==> src/rtl/vga_fb_arbiter.sv <==
// -----------------------------------------------------------------------------
// vga_fb_arbiter
//
// Shares one single-port frame-buffer RAM between the display pixel fetch and
// a buffered writer. Display reads always win; writes are parked in a small
// FIFO and trickle into the RAM on cycles the display does not need the port.
//
// Parameters
//   AW     frame-buffer address width (640x480 words -> 19 bits)
//   DW     pixel / data width (RGB444 -> 12 bits)
//   DEPTH  write-buffer entries, power of two, at least 2
//
// Ports
//   clk_vga     pixel clock, the only clock of the block
//   rst_n       asynchronous active-low reset; release is re-timed inside
//   pix_req     display wants a pixel this cycle
//   pix_addr    address of that pixel
//   pix_data    fetched pixel, registered, holds when pix_valid=0
//   pix_valid   pix_data carries a new pixel this cycle (3 cycles after req)
//   wr_valid    writer offers a word
//   wr_addr     write address
//   wr_data     write data
//   wr_ready    buffer has room; transfer when wr_valid && wr_ready
//   mem_en      RAM enable (registered)
//   mem_we      RAM write enable (registered)
//   mem_addr    RAM address (registered, holds while idle)
//   mem_wdata   RAM write data (registered, holds while idle)
//   mem_rdata   RAM read data, valid the cycle after a read cycle
//   fifo_count  write-buffer occupancy, 0..DEPTH
// -----------------------------------------------------------------------------
module vga_fb_arbiter #(
  parameter int AW    = 19,
  parameter int DW    = 12,
  parameter int DEPTH = 4
) (
  input  logic                       clk_vga,
  input  logic                       rst_n,
  input  logic                       pix_req,
  input  logic [AW-1:0]              pix_addr,
  output logic [DW-1:0]              pix_data,
  output logic                       pix_valid,
  input  logic                       wr_valid,
  input  logic [AW-1:0]              wr_addr,
  input  logic [DW-1:0]              wr_data,
  output logic                       wr_ready,
  output logic                       mem_en,
  output logic                       mem_we,
  output logic [AW-1:0]              mem_addr,
  output logic [DW-1:0]              mem_wdata,
  input  logic [DW-1:0]              mem_rdata,
  output logic [$clog2(DEPTH):0]     fifo_count
);

  localparam int PW = $clog2(DEPTH);
  localparam int CW = PW + 1;

  // Port FSM encoding.
  localparam logic [1:0] ST_IDLE  = 2'd0;
  localparam logic [1:0] ST_READ  = 2'd1;
  localparam logic [1:0] ST_WRITE = 2'd2;

  logic [1:0]    state_q;
  logic [1:0]    state_d;
  logic          arb_en;
  logic          rd_pend;
  logic          push;
  logic          pop;
  logic [PW-1:0] wr_ptr;
  logic [PW-1:0] rd_ptr;
  logic [CW-1:0] count_q;

  logic [AW-1:0] fifo_addr [DEPTH];
  logic [DW-1:0] fifo_data [DEPTH];

  // ---------------------------------------------------------------------------
  // Reset release re-timing. Assertion clears everything at once; on release
  // this flag rises on the first edge, so the first arbitration happens on the
  // second edge after rst_n goes high.
  // ---------------------------------------------------------------------------
  always_ff @(posedge clk_vga or negedge rst_n) begin
    if (!rst_n) begin
      arb_en <= 1'b0;
    end else begin
      arb_en <= 1'b1;
    end
  end

  // ---------------------------------------------------------------------------
  // Arbitration: display first, then a buffered write, else idle.
  // ---------------------------------------------------------------------------
  always_comb begin
    // NOTE: every signal written here gets a default first so no path leaves
    // it unassigned, which would otherwise infer a latch.
    state_d = ST_IDLE;
    if (arb_en) begin
      if (pix_req) begin
        state_d = ST_READ;
      end else if (count_q != '0) begin
        state_d = ST_WRITE;
      end
    end
  end

  // Room is judged from the registered count only, so a pop on this edge
  // frees a slot that becomes visible on the next cycle.
  assign wr_ready   = (count_q < CW'(DEPTH));
  assign push       = wr_valid && wr_ready;
  assign pop        = (state_d == ST_WRITE);
  assign fifo_count = count_q;

  // ---------------------------------------------------------------------------
  // Write buffer storage.
  // ---------------------------------------------------------------------------
  // NOTE: the entry array is deliberately left out of reset; entries are only
  // ever read below the occupancy count, which is reset, so stale contents
  // are harmless and the array can map onto plain registers or LUT RAM.
  always_ff @(posedge clk_vga) begin
    if (push) begin
      fifo_addr[wr_ptr] <= wr_addr;
      fifo_data[wr_ptr] <= wr_data;
    end
  end

  // Pointers wrap naturally because DEPTH is a power of two.
  always_ff @(posedge clk_vga or negedge rst_n) begin
    if (!rst_n) begin
      wr_ptr  <= '0;
      rd_ptr  <= '0;
      count_q <= '0;
    end else begin
      if (push) begin
        wr_ptr <= wr_ptr + PW'(1);
      end
      if (pop) begin
        rd_ptr <= rd_ptr + PW'(1);
      end
      // Push and pop together leave the occupancy where it is.
      case ({push, pop})
        2'b10:   count_q <= count_q + CW'(1);
        2'b01:   count_q <= count_q - CW'(1);
        default: count_q <= count_q;
      endcase
    end
  end

  // ---------------------------------------------------------------------------
  // RAM port drive. All RAM controls are registered; address and write data
  // hold through idle cycles.
  // ---------------------------------------------------------------------------
  always_ff @(posedge clk_vga or negedge rst_n) begin
    // NOTE: state is updated with non-blocking assignments so every flop in
    // this block samples pre-edge values, matching the hardware it models.
    if (!rst_n) begin
      state_q   <= ST_IDLE;
      mem_en    <= 1'b0;
      mem_we    <= 1'b0;
      mem_addr  <= '0;
      mem_wdata <= '0;
    end else begin
      state_q <= state_d;
      case (state_d)
        ST_READ: begin
          mem_en   <= 1'b1;
          mem_we   <= 1'b0;
          mem_addr <= pix_addr;
        end
        ST_WRITE: begin
          mem_en    <= 1'b1;
          mem_we    <= 1'b1;
          mem_addr  <= fifo_addr[rd_ptr];
          mem_wdata <= fifo_data[rd_ptr];
        end
        default: begin
          mem_en <= 1'b0;
          mem_we <= 1'b0;
        end
      endcase
    end
  end

  // ---------------------------------------------------------------------------
  // Read return path. The read cycle is the cycle after the request edge; the
  // RAM answers one cycle later, and the pixel is captured on the edge after
  // that. Each stage is a single flop, so back-to-back requests stream out
  // back-to-back in request order.
  // ---------------------------------------------------------------------------
  always_ff @(posedge clk_vga or negedge rst_n) begin
    if (!rst_n) begin
      rd_pend   <= 1'b0;
      pix_valid <= 1'b0;
      pix_data  <= '0;
    end else begin
      rd_pend   <= (state_q == ST_READ);
      pix_valid <= rd_pend;
      if (rd_pend) begin
        pix_data <= mem_rdata;
      end
    end
  end

endmodule

==> config.mk <==
export PLATFORM = asap7
export DESIGN_NAME = vga_fb_arbiter
export DESIGN_NICKNAME = d
export VERILOG_FILES = /design/src/rtl/vga_fb_arbiter.sv
export SDC_FILE = /design/constraint.sdc
export NUM_CORES = 1
export LEC_CHECK = 0
export ABC_AREA = 1
export BUFFER_PORTS_ARGS = -buffer_cell BUFx2_ASAP7_75t_R
export CAP_MARGIN = 20
export CORE_MARGIN = 1.2
export CORE_UTILIZATION = 45
export CORNER = BC
export DETAILED_ROUTE_END_ITERATION = 7
export GPL_TIMING_DRIVEN = 0
export PLACE_DENSITY_LB_ADDON = 0.12
export SLEW_MARGIN = 20
export SYNTH_ARGS = -nofsm -noshare
export SYNTH_HDL_FRONTEND = slang
export SYNTH_SLANG_ARGS = --single-unit
==> constraint.sdc <==
# times in ps, capacitances in fF
create_clock -name clk_vga -period 360 [get_ports clk_vga]
set_input_delay 36 -clock clk_vga [delete_from_list [all_inputs] [get_ports clk_vga]]
set_output_delay 36 -clock clk_vga [all_outputs]
set_load 2 [all_outputs]
# Yosys cells after proc, flatten, opt, wreduce, memory -nomap -nowiden
# Memory sizes are Yosys's and may differ from the RTL's. A register that Yosys moved wholly into a read port is not among the register bits.
# Index checks and enable logic that the tools add are counted.
[totals] register_bits=45 mem_bits_rw=124 input_bits=66 out_inout_bits=50 wordCells=38 mem_count=2
[classes] n_addsub=4 magnitude_cmp=1 n_eq_ne=5 mux=9 n_reduce_logical=6
[memory_table] name="fifo_addr" words=4 width=19 read_ports=1 rd_ports_with_merged_regs=0 wr=1 line_no="72" source="logic [AW-1:0] fifo_addr [DEPTH];"
[memory_table] name="fifo_data" words=4 width=12 read_ports=1 rd_ports_with_merged_regs=1 wr=1 line_no="73" source="logic [DW-1:0] fifo_data [DEPTH];"
[op_table] operator="$pmux W19 S2" count=1
[op_table] operator="$eq A2 B1 Y1 const B" count=3
[op_table] operator="$mux W2" count=3
[op_table] operator="$pmux W3 S2" count=1
[op_table] operator="$add A2 B1 Y2 const B" count=2
[op_table] operator="$eq A2 B2 Y1 const B" count=2
[op_table] operator="$mux W1" count=4
[op_table] operator="$reduce_bool A2 Y1" count=2
[op_table] operator="$add A3 B1 Y3 const B" count=1
[op_table] operator="$lt A3 B3 Y1 const B" count=1
[op_table] operator="$reduce_bool A3 Y1" count=1
[op_table] operator="$sub A3 B1 Y3 const B" count=1
[op_table] operator="$reduce_or A2 Y1" count=1
[op_table] operator="$logic_and A1 B1 Y1" count=1
[op_table] operator="$logic_not A1 Y1" count=1

# Longest topological paths before layout
# Gate-level depths: netlist of run 1.
[depth] depth_word=7 mapped_depth=8 mapped_depth_nobuf=5

# Least setup slack after synthesis of run 1
# OpenSTA, ideal clock, no wires.
[synth_timing] path_type="flip-flop to flip-flop" from="register count_q[2], in the netlist fifo_count[2]" to="memory fifo_addr[1][18]" arrival_time_ps=172.1 required_time_ps=344.8 slack_ps=172.7 path_stages_with_launch=6 n_path_buf=1 period_less_slack_ps=187.3 cell_sequence="DFFASRHQNx1 > NAND2x2 > NOR2x2 > NAND2x2 > BUFx2 > AO21x1"
[synth_via] elab_chain_cells=4
[synth_rtl] element="start, declared" line_no="70" source="logic [CW-1:0] count_q;"
[synth_rtl] element="start signal, assigned" line_no="139" source="2'b10: count_q <= count_q + CW'(1);"
[synth_rtl] element="start signal, assigned" line_no="140" source="2'b01: count_q <= count_q - CW'(1);"
[synth_rtl] element="start signal, assigned" line_no="141" source="default: count_q <= count_q;"
[synth_rtl] element="$lt A3 B3 Y1" line_no="106" source="assign wr_ready = (count_q < CW'(DEPTH));"
[synth_rtl] element="$logic_and A1 B1 Y1" line_no="107" source="assign push = wr_valid && wr_ready;"
[synth_rtl] element="$mux W1" line_no="118" source="if (push) begin"
[synth_rtl] element="$mux W1 (implied by the code)" line_no="119" source="fifo_addr[wr_ptr] <= wr_addr;"
[synth_rtl] element="end, declared" line_no="72"
# Every way passes these cells.

# Worst setup path after layout of run 1
[layout_timing] from="register count_q[2], in the netlist fifo_count[2]" to="register mem_addr[16]"
[layout_via] elab_chain_cells=6 elab_cells_between_ends=8 classes_between="eq/ne (2); mux (4); reduce/logical (2)"
[layout_rtl] element="$reduce_bool A3 Y1 (*)" line_no="98" source="end else if (count_q != '0) begin"
[layout_rtl] element="$mux W2 (*)" line_no="98"
[layout_rtl] element="$mux W2 (*)" line_no="96" source="if (pix_req) begin"
[layout_rtl] element="$mux W2 (*)" line_no="95" source="if (arb_en) begin"
[layout_rtl] element="$eq A2 B2 Y1 / $eq A2 B1 Y1 (equally long branches)" line_no="161" source="case (state_d)"
[layout_rtl] element="$pmux W19 S2 / $reduce_bool A2 Y1 (equally long branches)"
[layout_rtl] element="end signal, assigned" line_no="165" source="mem_addr <= pix_addr;"
[layout_rtl] element="end signal, assigned" line_no="170" source="mem_addr <= fifo_addr[rd_ptr];"
[layout_rtl] element="end, declared" line_no="48" source="output logic [AW-1:0] mem_addr,"
# Every way passes the cells marked *; elsewhere a longest branch is shown, timed or not.
# A chain may end at the register's enable or synchronous reset.

==> results.json, run 1 <==
{
  "outcome": "finished clean",
  "cts_root_buffer": "BUFx4",
  "cp_max_fo": 10,
  "path_delay_family": "buffers and inverters",
  "crit_path_start_kind": "register",
  "tritoncts": "done",
  "grt_start_max_net_pins": 57,
  "cp_slowest_stage_delay_ps": 60,
  "rsz0062_at_grt": "no",
  "maxSlewHeadroom_pct": 34.50,
  "crit_cells": 7,
  "fp.dieW_um": 19.37,
  "ir_worst_vdd_v": 0.007531,
  "boundaryPins": 116,
  "cap_violations": 0,
  "arrival_ps": 251,
  "dp_hpwl_um": 1884,
  "grt_pass1_vias": 8539,
  "max_freq_ghz": 4.927,
  "path_cells": "INVx2, OAI21x1, INVx2, BUFx6f, BUFx6f, OAI21x1, AOI21x1",
  "post_cts_resized": 0,
  "layout_common_cells": "269 x BUFx2, 177 x NAND2x1, 176 x INVx1",
  "finalWirelength_um": 2715,
  "die_area_um2": 375.4,
  "ant_nets": 0,
  "drc": 0,
  "regToRegSetupSlack_ps": 157,
  "vias": 8940,
  "yosysWarnings": 1,
  "finalCritPeriodShare_pct": 56.38,
  "required_ps": 408,
  "grt_pass1_wl_um": 4277,
  "clkSinkCount": 180,
  "routed-wl-m3_um": 1287,
  "netlist_instances": 1017,
  "start_util_pct": 45.83,
  "holdPathEnd": "fifo_data[2][0]",
  "min_path_type": "input port to register",
  "io_buffer_count": 115,
  "setup_tns_ps": 0,
  "coreArea_um2": 282.9,
  "area_growth_pct": 21.42,
  "hold_path_depth": 4,
  "synth_area_um2": 129.7,
  "drtIter0Drc": 101,
  "synth.distinct_cells": 23,
  "viasPerCell": 6.149,
  "power.leakage_nw": 83.78,
  "yosys_register_bits": 180,
  "groute.usage.overall_pct": 9.092,
  "r2r_end": "mem_addr[16]",
  "cts_buffers": 17,
  "setup_slack_ps": 157.0,
  "r2r_start": "fifo_count[2]",
  "syn_avg_cell_area_um2": 0.1275,
  "place_ws_ps": 159.9,
  "setup_violations": 0,
  "worst_pin_slew_ps": 209.6,
  "reg2regPathDepth": 7,
  "clockBufferDepth": 2,
  "htreeDepth": 4,
  "cts_setup_buffers": 0,
  "m4_length_um": 175,
  "min_from": "wr_data[0]",
  "hold_viol_final": 0,
  "power_density_nw_per_um2": 24670,
  "first_pass_iters": 4,
  "path_buf_inv": 4,
  "top_layer_used": "M5",
  "dieHeight_um": 19.37,
  "final_layout_size_suffix_gt1_share_pct": 27.89,
  "end_kind": "register",
  "clk_pin_slew_worst_paths_ps": 15,
  "wl_per_cell_um": 1.867,
  "overflow": 0,
  "crit_type": "register to register",
  "skew_ps": 5.219,
  "fill_cells": 1586,
  "fin_crit_ps": 203.0,
  "slew_violations": 0,
  "yosysSeqAreaShare_pct": 44.26,
  "wl_m2_um": 1187,
  "diodes": 0,
  "fin_nets": 1383,
  "layout_commonest_cell": "BUFx2",
  "rows": 62,
  "cp_slowest_cell": "DFFASRHQNx1",
  "clk_latency_ps": 65,
  "gp_congestion": 0.5449,
  "ctsHoldBuffers": 108
}
-- area by class of cell --
type	count	area, um2	share of cell area, %
tap	124	3.616	2.297
clock inverter	9	0.8019	0.5094
sequential	180	57.39	36.45
inverter	179	7.873	5.001
timing repair buffer	225	16.40	10.42
buffer	60	4.870	3.093
clock buffer	23	4.505	2.862
multi-input combinational	597	59.49	37.78
tie	57	2.493	1.584
-- per-layer routing --
metal,vias up,global-route usage [%]
M7,-,0
M6,0,0
M5,0,2.115
M4,62,2.048
M3,319,18.09
M2,4906,22.16
M1,3653,-
-- registers in the layout, indices dropped and copies added, names as in the netlist, 2 cells and up --
| signal | flops |
|---|---|
| wr_ptr | 2 |
| mem_addr | 19 |
| fifo_data | 48 |
| mem_wdata | 12 |
| rd_ptr | 2 |
| fifo_count | 3 |
| pix_data | 12 |
| fifo_addr | 76 |
-- worst max path at each step --
stage,from,to,slack (ps)
6_report,fifo_count[2],mem_addr[16],157
5_1_grt,fifo_count[2],mem_addr[11],150
4_1_cts,fifo_count[1],fifo_count[1],155
3_5_place_dp,fifo_count[2],fifo_addr[1][18],160
3_3_place_gp,fifo_count[2],fifo_addr[1][18],162
2_1_floorplan,fifo_count[2],fifo_addr[1][18],173
-- power by group --
group | switching, mW | internal [mW]
clock | 0.297 | 0.364
combinational | 1.09 | 0.697
sequential | 0.142 | 1.30
-- through the flow --
| stage | total power, mW | area (um2) | utilization [%] | hold WS, ps | cells |
|---|---|---|---|---|---|
| after floorplan | 2.951 | 132.1 | - | 19.10 | 1073 |
| after global placement | 3.216 | 144.1 | 50.93 | 35.28 | 1312 |
| after detailed placement | 3.228 | 144.1 | 50.93 | 35.77 | 1312 |
| after CTS | 3.904 | 157.3 | 55.59 | 0.5147 | 1452 |
| after global routing | 4.027 | 157.4 | 55.64 | 1.155 | 1454 |
| final | 3.884 | 157.4 | 55.64 | 2.835 | 1454 |
-- synthesized netlist by cell type --
master | instances | area share [%]
NAND2x2 | 4 | 0.45
BUFx2 | 42 | 2.4
INVx1 | 176 | 5.9
XOR2x2 | 5 | 0.62
AOI211x1 | 2 | 0.27
DFFHQNx1 | 124 | 28
AND2x2 | 2 | 0.13
INVx2 | 3 | 0.13
OAI21x1 | 107 | 9.6
TIEHIx1 | 1 | 0.034
AOI21x1 | 86 | 7.7
DFFASRHQNx1 | 56 | 16
NOR2x2 | 1 | 0.11
NOR2x1 | 113 | 7.6
OA21x2 | 30 | 2.4
OR3x1 | 2 | 0.13
NAND2x1 | 177 | 12
BUFx6f | 4 | 0.45
OR2x2 | 9 | 0.61
NAND3x1 | 2 | 0.25
BUFx3 | 14 | 0.94
NOR3x1 | 3 | 0.37
AO21x1 | 54 | 3.6
-- cells by family (layout without fill, tap and decap cells) --
| kind of cell | Yosys count | in the layout | share of synthesized area, % |
|---|---|---|---|
| AND/OR/NAND/NOR | 313 | 313 | 21.62 |
| AO/OA/AOI/OAI | 279 | 279 | 23.64 |
| buffers and inverters | 239 | 496 | 9.828 |
| flip-flops | 180 | 180 | 44.26 |
| XOR/XNOR | 5 | 5 | 0.6185 |
| other | 1 | 57 | 0.03373 |
-- tightest hold or removal path: stages --
cell and delay (ps):
BUFx2 10, BUFx2 16, NOR2x1 9, AOI21x1 6
(Power assumes the default switching activity.)
==> run 2, diff against run 1 <==
==> constraint.sdc (replaced) <==
# times in ps, capacitances in fF
create_clock -name clk_vga -period 190 [get_ports clk_vga]
set_input_delay 19 -clock clk_vga [delete_from_list [all_inputs] [get_ports clk_vga]]
set_output_delay 19 -clock clk_vga [all_outputs]
set_load 2 [all_outputs]
==> run 2 against run 1 <==
  * Global-route usage increased by 0.20 points
  * Fmax increased by 7.3%
  * Worst hold slack got worse by 2.4 ps
  * Routed wire length increased by 3.0%
  * Utilization increased by 2.9 points
  * Largest power group unchanged
  * Critical endpoint is now fifo_addr[1][6]
  * Clock-buffer cell count unchanged
  * Sequential share of layout area decreased by 1.8 points
  * Setup slack got worse by 160 ps
  * Highest routed layer unchanged
==> results.json, run 2 (synthesis gave the netlist of run 1 again) <==
{
  "coreArea_um2": 282.9,
  "p_total_mw": 7.508,
  "overflow": 0,
  "outcome": "finished clean",
  "final_layout_size_suffix_gt1_share_pct": 32.96,
  "maxSlewHeadroom_pct": 33.90,
  "end_kind": "register",
  "die_area_um2": 375.4,
  "slew_violations": 0,
  "path_common_cell": "NAND2x2",
  "fp.dieW_um": 19.37,
  "hold_viol_final": 0,
  "regMostFlops": "fifo_addr",
  "cp_slowest_stage_delay_ps": 58,
  "layout_common_cells": "340 x BUFx2, 177 x NAND2x1, 176 x INVx1",
  "min_path_type": "input port to asynchronous set/reset pin",
  "start_util_pct": 45.83,
  "worst_pin_slew_ps": 211.5,
  "first_pass_iters": 4,
  "clkSinkCount": 180,
  "crit_type": "register to register",
  "cp_max_fo": 10,
  "clockBufferDepth": 2,
  "viasPerCell": 6.082,
  "groute.usage.overall_pct": 9.296,
  "finalCritPeriodShare_pct": 99.52,
  "io_buffer_count": 115,
  "cts_root_buffer": "BUFx4",
  "vias": 9446,
  "ir_worst_vdd_v": 0.01409,
  "dpl-instance-area_um2": 144.1,
  "drtIter0Drc": 119,
  "dieHeight_um": 19.37,
  "drc": 0,
  "power.leakage_nw": 90.09,
  "htreeDepth": 4,
  "arrival_ps": 248,
  "rsz0062_at_grt": "yes",
  "clk_latency_ps": 65,
  "path_cells": "NAND2x2, NOR2x2, NAND2x2, BUFx3, NOR2x1, AO21x1",
  "cts_buffers": 17,
  "setup_slack_ps": 0.9129,
  "design_area_um2": 165.6,
  "layout_commonest_cell": "BUFx2",
  "grt_start_max_net_pins": 57,
  "crit_path_start_kind": "register",
  "power_density_nw_per_um2": 45340,
  "gp_congestion": 0.5449,
  "cp_slowest_cell": "DFFASRHQNx1",
  "dp_hpwl_um": 1884,
  "diodes": 0,
  "max_freq_ghz": 5.289,
  "fin_nets": 1482,
  "grt_pass1_wl_um": 4395,
  "place_ws_ps": -10.05,
  "area_growth_pct": 27.73,
  "cap_violations": 0,
  "setup_violations": 0,
  "largest_reg_flops": 76,
  "finalWirelength_um": 2797,
  "grt_pass1_vias": 8952,
  "clk_pin_slew_worst_paths_ps": 15,
  "reg_top3": "fifo_addr (76), fifo_data (48), mem_addr (19)",
  "rows": 62,
  "tritoncts": "done",
  "skew_ps": 5.353,
  "ant_nets": 0,
  "fin_crit_ps": 189.1,
  "required_ps": 249,
  "wl_per_cell_um": 1.801,
  "boundaryPins": 116
}
==> run 2: cell types whose count changed in the layout (fill, tap and decap cells not counted), sizes merged <==
cell,delta
BUF,+99
==> run 2: repair_timing <==
item                                    4_1_cts  5_1_grt
gates resized for setup                       3       24
pin swaps                                     4        3
endpoints found under the setup margin      147      127
hold buffers                                189        6
hold endpoints to repair                    174        6
setup buffers                                 7        7
==> run 2: per-layer routing <==
metal / global-route usage [%] / wire length [um] / vias up
M1: - / - / 3851
M2: 22.51 / 1206 / 5168
M3: 18.72 / 1336 / 363
M4: 1.985 / 188 / 64
M5: 2.126 / 65 / 0
M6: 0 / 0 / 0
M7: 0 / 0 / -
==> run 2: worst paths after layout <==
| check | startpoint | to | slack [ps] | cells after the start |
|---|---|---|---|---|
| setup / recovery | fifo_count[2] | fifo_addr[1][6] | 0.9 | 6 |
| hold / removal | rst_n | pix_valid | 0.5 | 2 |
| setup reg to reg | fifo_count[2] | fifo_addr[1][6] | 0.9 | 6 |
| hold reg to reg | state_q[0] | rd_pend | 34 | 1 |
| max in group asynchronous | rst_n | mem_wdata[6] | 137 | 2 |
| min in group clk_vga | wr_addr[5] | fifo_addr[2][5] | 2 | 5 |
==> run 2: final cells by class <==
cell class	count	area, um2
clock inverters	9	0.8019
clock buffers	23	4.505
well taps	124	3.616
tie cells	57	2.493
fillers	1587	117.3
repair buffers	324	23.90
flip-flops and latches	180	57.39
plain buffers	60	5.497
inverters	179	7.873
multi-input cells	597	59.54
==> run 2: critical path, delay by kind of cell (launching register included) <==
family                 cells  cell delay [ps]
AND/OR/NAND/NOR            4               73
flip-flops                 1               58
buffers and inverters      1               30
AO/OA/AOI/OAI              1               16
==> run 2: power breakdown <==
part	switching, mW	internal [mW]
Sequential	0.268	2.46
Combinational	2.09	1.43
Clock	0.565	0.690
==> run 2: stage by stage <==
stage	cells	setup TNS, ps	utilization (%)	hold WS, ps
after CTS	1540	0	57.96	0.1842
after floorplan	1073	0	-	2.097
after global placement	1312	-459.5	50.93	32.95
final	1553	0	58.53	0.4850
after detailed placement	1312	-544.4	50.93	33.08
after global routing	1553	-25.88	58.53	0.05299
==> run 3, diff against run 2 <==
--- a/config.mk
+++ b/config.mk
@@ -8,7 +8,7 @@
 export ABC_AREA = 1
 export BUFFER_PORTS_ARGS = -buffer_cell BUFx2_ASAP7_75t_R
 export CAP_MARGIN = 20
-export CORE_MARGIN = 1.2
+export CORE_MARGIN = 1
 export CORE_UTILIZATION = 45
 export CORNER = BC
 export DETAILED_ROUTE_END_ITERATION = 7
==> run 3 against run 2 <==
  * Sequential cell count unchanged
  * Clock skew decreased by 1.1 ps
  * Clock-buffer cell count shrank 1
  * Worst hold slack better by 1.6 ps
  * Sequential share of layout area about the same
  * Utilization rose by 0.067 points
  * Die area is 4.1% lower
  * Critical path depth unchanged
  * Register-to-register slack gained 4 ps
  * Critical path type unchanged
  * Critical endpoint is now fifo_addr[3][5]
  * Largest power group unchanged
==> results.json, run 3 (synthesis gave the netlist of run 1 again) <==
{
  "cap_violations": 0,
  "skew_ps": 4.203,
  "gp_congestion": 0.5571,
  "path_buf_inv": 1,
  "vias": 9348,
  "groute.usage.overall_pct": 9.643,
  "outcome": "finished clean",
  "reg_top3": "fifo_addr (76), fifo_data (48), mem_addr (19)",
  "fp.dieW_um": 18.97,
  "clk_pin_slew_worst_paths_ps": 15,
  "slew_violations": 0,
  "maxSlewHeadroom_pct": 33.92,
  "layout_common_cells": "344 x BUFx2, 177 x NAND2x1, 176 x INVx1",
  "regToRegSetupSlack_ps": 5,
  "grt_start_max_net_pins": 57,
  "finalCritPeriodShare_pct": 97.57,
  "clockBufferDepth": 2,
  "first_pass_iters": 3,
  "max_freq_ghz": 5.394,
  "setup_slack_ps": 4.612,
  "grt_pass1_vias": 8888,
  "dp_hpwl_um": 1858,
  "drtIter0Drc": 103,
  "largest_reg_flops": 76,
  "wl_per_cell_um": 1.773,
  "path_cells": "NAND2x2, NOR2x2, NAND2x2, BUFx4f, NOR2x1, AO21x1",
  "regMostFlops": "fifo_addr",
  "finalWirelength_um": 2756,
  "fin_cells": 1554,
  "clkSinkCount": 180,
  "place_ws_ps": -8.819,
  "final_layout_size_suffix_gt1_share_pct": 33.01,
  "io_buffer_count": 115,
  "cts_buffers": 17,
  "setup_violations": 0,
  "cp_slowest_cell": "DFFASRHQNx1",
  "ant_nets": 0,
  "area_growth_pct": 27.88,
  "path_delay_family": "simple AND/OR/NAND/NOR gates",
  "end_kind": "register",
  "crit_path_start_kind": "register",
  "rsz0062_at_grt": "yes",
  "power.leakage_nw": 90.06,
  "crit_type": "register to register",
  "fill_cells": 1628,
  "clk_latency_ps": 63,
  "rows": 62,
  "cp_slowest_stage_delay_ps": 57,
  "required_ps": 249,
  "fin_nets": 1483,
  "ir_worst_vdd_v": 0.01558,
  "arrival_ps": 244,
  "tritoncts": "done",
  "hold_viol_final": 0,
  "diodes": 0,
  "cp_max_fo": 10,
  "overflow": 0,
  "place_inst": 1312,
  "min_path_type": "input port to asynchronous set/reset pin",
  "die_area_um2": 360.0,
  "cts_root_buffer": "BUFx4",
  "power_density_nw_per_um2": 45410,
  "drc": 0,
  "fin_crit_ps": 185.4,
  "start_util_pct": 45.83,
  "path_common_cell": "NAND2x2",
  "layout_commonest_cell": "BUFx2",
  "dieHeight_um": 18.97,
  "htreeDepth": 4,
  "boundaryPins": 116,
  "worst_pin_slew_ps": 211.5,
  "coreArea_um2": 282.9,
  "viasPerCell": 6.015,
  "grt_pass1_wl_um": 4442
}
[run 3: cell types whose count changed in the layout (fill, tap and decap cells not counted), sizes merged]
cell	change
INV	+1
[run 3: timing repair]
item / in CTS / in global routing
setup endpoints to repair: 128 / 91
endpoints found under the hold margin: 169 / 4
gates resized for setup: 4 / 20
hold buffers: 193 / 4
pin swaps: 4 / 2
setup buffers: 6 / 7
gates cloned: 0 / 0
[run 3: report_power, final]
group,leakage [nW],switching (mW),total (mW),internal [mW]
sequential,25.5,0.266,2.73,2.46
combinational,59.4,2.08,3.50,1.42
clock,5.15,0.582,1.30,0.720
[run 3: final cells by class]
class	instances	area [um2]	area share (%)
tie cells	57	2.493	1.504
repair buffers	325	23.90	14.41
clock inverters	10	0.9331	0.5628
flip-flops and latches	180	57.39	34.61
inverters	179	7.873	4.748
well taps	124	3.616	2.181
multi-input cells	597	59.54	35.91
plain buffers	60	5.438	3.280
clock buffers	22	4.622	2.788
[run 3: final timing paths]
path	startpoint	endpoint	cells past startpoint
min reg2reg	state_q[0]	rd_pend	1
min	rst_n	fifo_count[1]	2
max reg2reg	fifo_count[2]	fifo_addr[3][5]	6
max in group asynchronous	rst_n	mem_wdata[11]	2
min in group clk_vga	mem_rdata[6]	pix_data[6]	5
max	fifo_count[2]	fifo_addr[3][5]	6
[run 3: metrics by stage]
stage	hold WS, ps	util (%)	power [mW]	setup TNS (ps)	cell area (um2)
2_1_floorplan	2.097	-	5.592	0	132.1
3_3_place_gp	32.86	50.93	6.087	-455.3	144.1
3_5_place_dp	33.08	50.93	6.107	-452.0	144.1
4_1_cts	0.06555	58.10	7.531	0	164.4
5_1_grt	0.2001	58.60	7.802	-11.76	165.8
6_report	2.049	58.60	7.529	0	165.8
[run 3: layer usage]
metal / wire (um) / GRT usage [%] / up-vias
M7: 0 / 0 / -
M6: 0 / 0 / 0
M5: 73 / 2.421 / 0
M4: 138 / 1.937 / 73
M3: 1307 / 19.18 / 306
M2: 1237 / 23.49 / 5116
M1: - / - / 3853
